`config.mk`:
```
export PLATFORM = ihp-sg13g2
export DESIGN_NAME = pe_diag_ifmap_receiver
export DESIGN_NICKNAME = d
export VERILOG_FILES = /design/src/rtl/pe_diag_ifmap_receiver_pkg.sv /design/src/rtl/pe_diag_ifmap_receiver_fifo.sv /design/src/rtl/pe_diag_ifmap_receiver.sv
export SDC_FILE = /design/constraint.sdc
export NUM_CORES = 1
export LEC_CHECK = 0
export BUFFER_PORTS_ARGS = -buffer_cell sg13g2_buf_2
export CELL_PAD_IN_SITES_DETAIL_PLACEMENT = 1
export CELL_PAD_IN_SITES_GLOBAL_PLACEMENT = 1
export CORE_MARGIN = 22
export CORE_UTILIZATION = 25
export DETAILED_ROUTE_END_ITERATION = 10
export GPL_TIMING_DRIVEN = 0
export PLACE_DENSITY = 0.41
export SLEW_MARGIN = 15
export SYNTH_ARGS = -nofsm -noshare
export SYNTH_HDL_FRONTEND = slang
export SYNTH_SLANG_ARGS = --single-unit
```
`constraint.sdc`:
```
create_clock -name clk -period 1.84 [get_ports clk]
set_input_delay 0.368 -clock clk [delete_from_list [all_inputs] [get_ports clk]]
set_output_delay 0.368 -clock clk [all_outputs]
set_load 0.1 [all_outputs]
```
`src/rtl/pe_diag_ifmap_receiver_pkg.sv`:
```
// pe_diag_ifmap_receiver_pkg: diagonal ifmap bus packet format and shared constants.
package pe_diag_ifmap_receiver_pkg;
    localparam int NUM_DIAG = 12;
    localparam int DATA_W   = 8;
    localparam int DIAG_W   = $clog2(NUM_DIAG);

    typedef struct packed {
        logic                valid;
        logic [NUM_DIAG-1:0] diag_mask;
        logic                last;
        logic [DATA_W-1:0]   data;
    } diagonal_bus_packet_t;

    typedef struct packed {
        logic              last;
        logic [DATA_W-1:0] data;
    } fifo_entry_t;

    typedef enum logic {ST_IDLE, ST_ACTIVE} state_t;
endpackage

```
`src/rtl/pe_diag_ifmap_receiver_fifo.sv`:
```
// pe_ifmap_fifo: synchronous {last,data} FIFO with clear; head is visible combinationally.
module pe_ifmap_fifo
    import pe_diag_ifmap_receiver_pkg::*;
#(
    parameter int DEPTH = 16
) (
    input  logic                     clk,
    input  logic                     rst_n,
    input  logic                     i_clear,
    input  logic                     i_push,
    input  logic                     i_pop,
    input  fifo_entry_t              i_wdata,
    output fifo_entry_t              o_head,
    output logic [$clog2(DEPTH):0]   o_count
);
    localparam int AW = $clog2(DEPTH);

    fifo_entry_t     r_mem [DEPTH];
    logic [AW-1:0]   r_wr_ptr;
    logic [AW-1:0]   r_rd_ptr;
    logic [AW:0]     r_count;

    always_ff @(posedge clk or negedge rst_n) begin
        if (!rst_n) begin
            r_wr_ptr <= '0;
            r_rd_ptr <= '0;
            r_count  <= '0;
        end else if (i_clear) begin
            r_wr_ptr <= '0;
            r_rd_ptr <= '0;
            r_count  <= '0;
        end else begin
            if (i_push) r_wr_ptr <= r_wr_ptr + AW'(1);
            if (i_pop) r_rd_ptr <= r_rd_ptr + AW'(1);
            r_count <= r_count + (AW+1)'(i_push) - (AW+1)'(i_pop);
        end
    end

    // When full, a simultaneous pop frees the slot at r_rd_ptr == r_wr_ptr; the head is read before the write lands.
    always_ff @(posedge clk) begin
        if (i_push) r_mem[r_wr_ptr] <= i_wdata;
    end

    assign o_head  = r_mem[r_rd_ptr];
    assign o_count = r_count;
endmodule

```
`src/rtl/pe_diag_ifmap_receiver.sv`:
```
// pe_diag_ifmap_receiver: snoops the diagonal ifmap bus, buffers packets for this PE's diagonal,
// and presents them to the MAC with one cycle of read latency plus back-pressure and overflow flags.
module pe_diag_ifmap_receiver
    import pe_diag_ifmap_receiver_pkg::*;
#(
    parameter int DEPTH       = 16,
    parameter int FULL_MARGIN = 2
) (
    input  logic                 clk,
    input  logic                 rst_n,
    input  logic                 i_start,
    input  logic                 i_start_conv,
    input  logic                 i_flush,
    input  logic [DIAG_W-1:0]    i_diag_id_in,
    input  diagonal_bus_packet_t i_diagonal_bus_packet,
    input  logic                 i_rd_en,
    output logic [DATA_W-1:0]    o_rd_data,
    output logic                 o_rd_valid,
    output logic                 o_rd_last,
    output logic                 o_row_done,
    output logic                 o_pe_full,
    output logic                 o_overflow
);
    localparam int CW = $clog2(DEPTH) + 1;

    state_t              r_state;
    logic [DIAG_W-1:0]   r_diag_id;
    logic [DATA_W-1:0]   r_rd_data;
    logic                r_rd_valid;
    logic                r_rd_last;
    logic                r_row_done;
    logic                r_overflow;
    logic                w_active;
    logic                w_clear;
    logic                w_hit;
    logic                w_pop;
    logic                w_push;
    logic                w_drop;
    fifo_entry_t         w_head;
    fifo_entry_t         w_wdata;
    logic [CW-1:0]       w_count;

    assign w_active = (r_state == ST_ACTIVE);
    assign w_clear  = i_start | i_flush;
    assign w_hit    = w_active & i_diagonal_bus_packet.valid & i_diagonal_bus_packet.diag_mask[r_diag_id];
    assign w_pop    = w_active & i_rd_en & (w_count != '0) & ~w_clear;
    assign w_push   = w_hit & ~w_clear & ((w_count != CW'(DEPTH)) | w_pop);
    assign w_drop   = w_hit & ~w_clear & (w_count == CW'(DEPTH)) & ~w_pop;
    assign w_wdata  = '{last: i_diagonal_bus_packet.last, data: i_diagonal_bus_packet.data};

    pe_ifmap_fifo #(.DEPTH(DEPTH)) u_fifo (
        .clk     (clk),
        .rst_n   (rst_n),
        .i_clear (w_clear),
        .i_push  (w_push),
        .i_pop   (w_pop),
        .i_wdata (w_wdata),
        .o_head  (w_head),
        .o_count (w_count)
    );

    always_ff @(posedge clk or negedge rst_n) begin
        if (!rst_n) begin
            r_state    <= ST_IDLE;
            r_diag_id  <= '0;
            r_rd_data  <= '0;
            r_rd_valid <= 1'b0;
            r_rd_last  <= 1'b0;
            r_row_done <= 1'b0;
            r_overflow <= 1'b0;
        end else begin
            r_rd_valid <= w_pop;
            r_row_done <= w_pop & w_head.last;
            if (w_pop) begin
                r_rd_data <= w_head.data;
                r_rd_last <= w_head.last;
            end
            if (i_start) begin
                r_state    <= ST_IDLE;
                r_diag_id  <= i_diag_id_in;
                r_overflow <= 1'b0;
            end else if (i_flush) begin
                r_state <= ST_IDLE;
            end else begin
                if (i_start_conv) r_state <= ST_ACTIVE;
                if (w_drop) r_overflow <= 1'b1;
            end
        end
    end

    // Margin below DEPTH absorbs the packets the NOC still sends before it sees back-pressure.
    assign o_pe_full  = w_active & (w_count >= CW'(DEPTH - FULL_MARGIN));
    assign o_rd_data  = r_rd_data;
    assign o_rd_valid = r_rd_valid;
    assign o_rd_last  = r_rd_last;
    assign o_row_done = r_row_done;
    assign o_overflow = r_overflow;
endmodule
```
==> flow_metrics.env, run 1 <==
export IMPL_grt_max_degree=17
export IMPL_cp_arrival_ns=1.99
export IMPL_synth_area_leader_cell="dfrbpq_1"
export IMPL_path_clk_slew_ns=0.03
export IMPL_synth_seq_area_share_pct=56.4
export IMPL_hold_ws_ns=0.111
export IMPL_dp_slack_ns=-0.704
export IMPL_postSynthCellCount=561
export IMPL_yosysWarningCount=1
export IMPL_yosys_area_share_simple_pct=5.84
export IMPL_yosys_top_cells_count="174 x dfrbpq_1, 161 x mux2_1, 46 x mux4_1"
export IMPL_post_drt_wl_per_cell_um=41.4
export IMPL_cts_root_buf="buf_8"
export IMPL_grt_pass1_wl_um=50900
export IMPL_num_rows=64
export IMPL_worst_pin_slew_ns=0.568
export IMPL_outcome="finished, violations left"
export IMPL_ys_top_cells_by_area="dfrbpq_1 56%, mux2_1 19%, mux4_1 12%"
export IMPL_cpMostUsedCell="buf_8"
export IMPL_routed_wl_metal4_um=159
export IMPL_setup_viol=0
export IMPL_syn2layout_area_growth_pct=24.7
export IMPL_coreArea_um2=59500
export IMPL_numCtsBuffers=49
export IMPL_violations="max-fanout violations"
export IMPL_cts_tree="done"
export IMPL_yosysUniqueCellTypes=33
export IMPL_max_clock_freq_mhz=576
export IMPL_cts_hold_buf=0
export IMPL_synth_comb_area_leader="multiplexers"
export IMPL_yosysTopAreaCellShare_pct=56.4
export IMPL_syn_cell_area_um2=15100
export IMPL_metal2_length_um=19400
export IMPL_hpwl_um=25900
export IMPL_rsz0062_at_grt="yes"
export IMPL_synth_compound_area_share_pct=1.40
export IMPL_initial_core_util_pct=25.4
export IMPL_p_leak_nw=2610
export IMPL_synth_xor_xnor_area_share_pct=0.480
export IMPL_drive_gt1_share_pct=17.2
export IMPL_antenna_found_initial=0
export IMPL_n_antenna_cell=0
export IMPL_clk_latency_ns=0.38
export IMPL_taps=0
export IMPL_skew_ns=0.00500
export IMPL_path_buf_inv=7
export IMPL_die_area_um2=84100
export IMPL_nNetsFinal=880
export IMPL_max_stage_delay_ns=0.18
export IMPL_clk_path_buf_depth=3
export IMPL_path_delay_family="buffers and inverters"
export IMPL_cp_end_kind="flop"
export IMPL_wl_metal3_um=16000
export IMPL_grt_pass1_vias=5897
export IMPL_cap_violations=0
export IMPL_period_share_pct=94.4
export IMPL_worst_slack_ns=0.103
export IMPL_slew_headroom_pct=77.3
export IMPL_dr_pass1_iters=4
export IMPL_max_vdd_ir_drop_mv=7.88
export IMPL_portBuffers=34
export IMPL_path_cells="buf_8, mux2_1, mux4_1, or2_1, buf_8, nand3_1, buf_8, buf_16, buf_16, nor3_2, buf_8, buf_2, mux2_1"
export IMPL_drc=0
export IMPL_drt_iter0_drc=225
export IMPL_hold_viol_final=0
export IMPL_die_w_um=290
export IMPL_period_minus_slack_ns=1.74
export IMPL_clkSinkCount=174
export IMPL_slowest_stage="dfrbpq_1"
export IMPL_wl_um=35600
export IMPL_n_fill_cell=3955
export IMPL_ant_nets=0
export IMPL_grt_use_total_pct=5.67
export IMPL_num_vias=5173
export IMPL_gp_congestion=0.503
export IMPL_synthMuxAreaShare_pct=30.9
export IMPL_required_ns=2.10
export IMPL_hp_class="in2reg"
export IMPL_ys_seq_elements=174
export IMPL_ys_flop_type="dfrbpq_1"
export IMPL_yosysMostFrequentCell="dfrbpq_1"
export IMPL_chipHeight_um=290
export IMPL_powerDensity_nw_per_um2=497
export IMPL_crit_type="reg2reg"
export IMPL_ioPinCount=45
export IMPL_cp_start_kind="flop"
export IMPL_final_max_slew_viol_count=0
export IMPL_htreeDepth=5
export IMPL_p_total_mw=9.38
export IMPL_avgSynthCellArea_um2=27.0
export IMPL_drv_fanout=1
export IMPL_avgViaCountPerCell=6.02
export IMPL_grt_overflow_total=0
export IMPL_cp_max_fo=8
## routing by layer
layer	GRT usage (%)	share of wire, %
Metal3	9.24	45
Metal4	0.0102	0.45
Metal5	0	0
Metal2	13.9	55
## cell families after synthesis
logic type,after synthesis
muxes,207
xor gates and xnor gates,5
buffers and inverters,70
DFF,174
and+or+nand+nor,82
AOI/OAI and AO/OA,22
other,1
## flip-flops by register name (all words and copies together) (netlist names)
signal           flops
u_fifo.r_wr_ptr      4
u_fifo.r_rd_ptr      4
u_fifo.o_count       5
o_rd_valid           1
u_fifo.r_mem       144
r_state              1
o_rd_data            8
r_diag_id            4
o_rd_last            1
o_row_done           1
o_overflow           1
## worst reg2reg max path: stages (launching register included)
cell	delay (ns)
dfrbpq_1	0.18
buf_8	0.08
mux2_1	0.13
mux4_1	0.18
or2_1	0.10
buf_8	0.08
nand3_1	0.10
buf_8	0.13
buf_16	0.08
buf_16	0.07
nor3_2	0.11
buf_8	0.11
buf_2	0.10
mux2_1	0.16
## path summary, 6_finish.rpt
kind,startpoint,endpoint,slack (ns),cells past startpoint
max,r_diag_id[1]$_DFFE_PN0P_,u_fifo.r_mem[11][8]$_DFFE_PP_,0.10,13
min,i_start,o_overflow$_DFFE_PN0P_,0.11,2
max reg2reg,r_diag_id[1]$_DFFE_PN0P_,u_fifo.r_mem[11][8]$_DFFE_PP_,0.10,13
min reg2reg,o_overflow$_DFFE_PN0P_,o_overflow$_DFFE_PN0P_,0.31,2
max in group asynchronous,rst_n,u_fifo.o_count[0]$_DFF_PN0_,1.02,3
min in group asynchronous,rst_n,r_diag_id[1]$_DFFE_PN0P_,0.48,2
## repair_timing
item | in CTS | in global routing
pin swaps | 2 | 5
setup endpoints to repair | 140 | 112
resized for setup | 50 | 16
endpoints found under the hold margin | 0 | 0
setup buffers | 6 | 9
## area by class of cell
type	instances	area, um2	area share (%)
plain buffers	65	766	4.06
clock buffers	49	1500	7.97
clock inverters	14	76.2	0.404
inverters	5	27.2	0.144
multi-input cells	316	5850	31.0
flip-flops and latches	174	8520	45.2
tie cells	144	1050	5.54
repair buffers	93	1080	5.72
## report_power, final
part / total [mW] / switching (mW) / internal [mW]
logic: 0.281 / 0.140 / 0.141
registers: 5.20 / 0.0183 / 5.18
clock network: 3.90 / 1.29 / 2.60
total: 9.38 / 1.45 / 7.93
## layout by cell type, fill, tap and decap left out, drive strengths merged
master  synthesis  routed
or4             1       1
or3             4       4
nand3          10      10
a21oi          10      10
nand3b          1       1
nand2b          7       7
or2             4       4
o21ai          10      10
xnor2           2       2
a21o            2       2
nand4          12      12
and3            2       2
dfrbpq        174     174
tiehi           1     144
mux4           46      46
mux2          161     161
nor2           12      12
nor2b           3       3
nand2           6       6
inv             5      19
and2            3       3
buf            65     207
nor3            9       9
nor4            8       8
xor2            3       3
## through the flow
stage          area [um2]  setup TNS (ns)  utilization [%]  cells
6_report            18900               0             31.7    860
3_3_place_gp        16500          -13.29             27.7    738
4_1_cts             18700               0             31.4    851
5_1_grt             18900         -0.0336             31.7    860
3_5_place_dp        16800          -63.91             28.2    782
2_1_floorplan       16200               0                -    704
No activity file was read; power rests on OpenSTA's default activity.
==> run 2: changes to the inputs <==
Settings changed: CORE_MARGIN 22 to 17.
Clock period 1.84 ns to 1.9 ns, I/O delays scaled along.
==> flow_metrics.env, run 2 (same netlist as run 1, synthesis figures left out) <==
export IMPL_dr_pass1_iters=4
export IMPL_max_clock_freq_mhz=566
export IMPL_worst_pin_slew_ns=0.597
export IMPL_register_area_um2=8520
export IMPL_gp_congestion=0.448
export IMPL_clkSinkCount=174
export IMPL_multi_input_area_um2=5840
export IMPL_setup_tns_final_ns=0
export IMPL_path_clk_slew_ns=0.03
export IMPL_wl_um=35300
export IMPL_ioPinCount=45
export IMPL_initial_core_util_pct=25.5
export IMPL_die_area_um2=78400
export IMPL_ant_nets=0
export IMPL_grt_pass1_vias=5811
export IMPL_num_rows=64
export IMPL_r2r_slack_ns=0.13
export IMPL_drc=0
export IMPL_final_common_cell="dfrbpq_1"
export IMPL_crit_type="reg2reg"
export IMPL_num_vias=5174
export IMPL_cts_tree="done"
export IMPL_slew_headroom_pct=76.2
export IMPL_largest_register="u_fifo.r_mem"
export IMPL_portBuffers=34
export IMPL_grt_pass1_wl_um=50500
export IMPL_n_antenna_cell=0
export IMPL_outcome="finished, violations left"
export IMPL_cp_arrival_ns=2.02
export IMPL_post_drt_wl_per_cell_um=41.2
export IMPL_chipHeight_um=280
export IMPL_cp_start_kind="flop"
export IMPL_max_vdd_ir_drop_mv=3.34
export IMPL_drive_gt1_share_pct=17.1
export IMPL_hp_class="in2reg"
export IMPL_worst_slack_ns=0.134
export IMPL_clk_path_buf_depth=3
export IMPL_cap_violations=0
export IMPL_dp_slack_ns=-0.701
export IMPL_clk_latency_ns=0.38
export IMPL_cts_hold_buf=0
export IMPL_die_w_um=280
export IMPL_setup_viol=0
export IMPL_antenna_found_initial=0
export IMPL_final_cell_mix="174 x dfrbpq_1, 161 x mux2_1, 144 x tiehi, 71 x buf_1, 52 x buf_2"
export IMPL_cts_root_buf="buf_8"
export IMPL_syn2layout_area_growth_pct=23.7
export IMPL_largest_register_ffs=144
export IMPL_powerDensity_nw_per_um2=486
export IMPL_cp_end_kind="flop"
export IMPL_nNetsFinal=878
export IMPL_hpwl_um=25800
export IMPL_numCtsBuffers=49
export IMPL_taps=0
export IMPL_avgViaCountPerCell=6.03
export IMPL_cp_max_fo=8
export IMPL_skew_ns=0.00470
export IMPL_coreArea_um2=59300
export IMPL_period_minus_slack_ns=1.77
export IMPL_drt_iter0_drc=176
export IMPL_htreeDepth=5
export IMPL_p_leak_nw=2600
export IMPL_grt_max_degree=17
export IMPL_drv_fanout=1
export IMPL_grt_overflow_total=0
export IMPL_violations="max-fanout violations"
export IMPL_period_share_pct=93.0
export IMPL_n_fill_cell=3978
export IMPL_grt_use_total_pct=6.05
export IMPL_required_ns=2.15
export IMPL_hold_viol_final=0
export IMPL_final_max_slew_viol_count=0
run 2: changes by cell type in the layout (fill, tap and decap cells not counted), sizes merged:
cell | before | now
buf | 207 | 205
run 2: critical path: stages (launching register included):
cell and delay (ns):
dfrbpq_1 0.18, buf_8 0.08, mux2_1 0.13, mux4_1 0.19
or2_1 0.10, buf_8 0.08, nand3_1 0.10, buf_8 0.12
nor4_2 0.12, buf_4 0.14, buf_2 0.19, mux2_1 0.20
run 2: path summary, 6_finish.rpt:
path,from,endpoint,cells past startpoint
max in group asynchronous,rst_n,o_rd_data[5]$_DFFE_PN0P_,4
worst max register to register,r_diag_id[1]$_DFFE_PN0P_,u_fifo.r_mem[6][3]$_DFFE_PP_,11
worst min-delay path,i_start,o_overflow$_DFFE_PN0P_,2
worst min register to register,o_rd_last$_DFFE_PN0P_,o_rd_last$_DFFE_PN0P_,1
worst max-delay path,r_diag_id[1]$_DFFE_PN0P_,u_fifo.r_mem[6][3]$_DFFE_PP_,11
min in group asynchronous,rst_n,r_diag_id[3]$_DFFE_PN0P_,2
run 2: layout make-up:
| cell class | count | share of cell area, % |
|---|---|---|
| sequential | 174 | 45.6 |
| timing repair buffer | 92 | 5.21 |
| buffer | 64 | 3.80 |
| inverter | 5 | 0.146 |
| multi-input combinational | 316 | 31.2 |
| clock inverter | 14 | 0.407 |
| clock buffer | 49 | 8.04 |
| tie | 144 | 5.59 |
run 2: layer usage:
metal   GRT usage (%)  wire length (um)  vias up
Metal1              -                 -     2693
Metal3           9.81             15800       33
Metal5              0                 0        -
Metal4              0               473        0
Metal2           14.9             19100     2448
run 2: through the flow:
| stage | util, % | instance area, um2 | hold slack (ns) | instances | power [mW] |
|---|---|---|---|---|---|
| after floorplan | - | 16200 | 0.291 | 704 | 5.26 |
| after global routing | 31.5 | 18700 | 0.0930 | 858 | 9.34 |
| after detailed placement | 28.3 | 16800 | 0.303 | 783 | 5.34 |
| final | 31.5 | 18700 | 0.125 | 858 | 9.09 |
| after global placement | 27.8 | 16500 | 0.296 | 738 | 5.33 |
| after CTS | 31.4 | 18600 | 0.100 | 852 | 9.14 |
run 2: what timing repair did:
action / in CTS / in global routing
pin swaps: 3 / 5
setup buffers: 6 / 7
gates cloned: 0 / 0
resized for setup: 42 / 9
endpoints found under the setup margin: 137 / 108
run 2: where the power goes:
| part | switching [mW] | internal [mW] | total (mW) |
|---|---|---|---|
| Combinational | 0.138 | 0.137 | 0.276 |
| Clock | 1.25 | 2.52 | 3.77 |
| Sequential | 0.0184 | 5.02 | 5.04 |
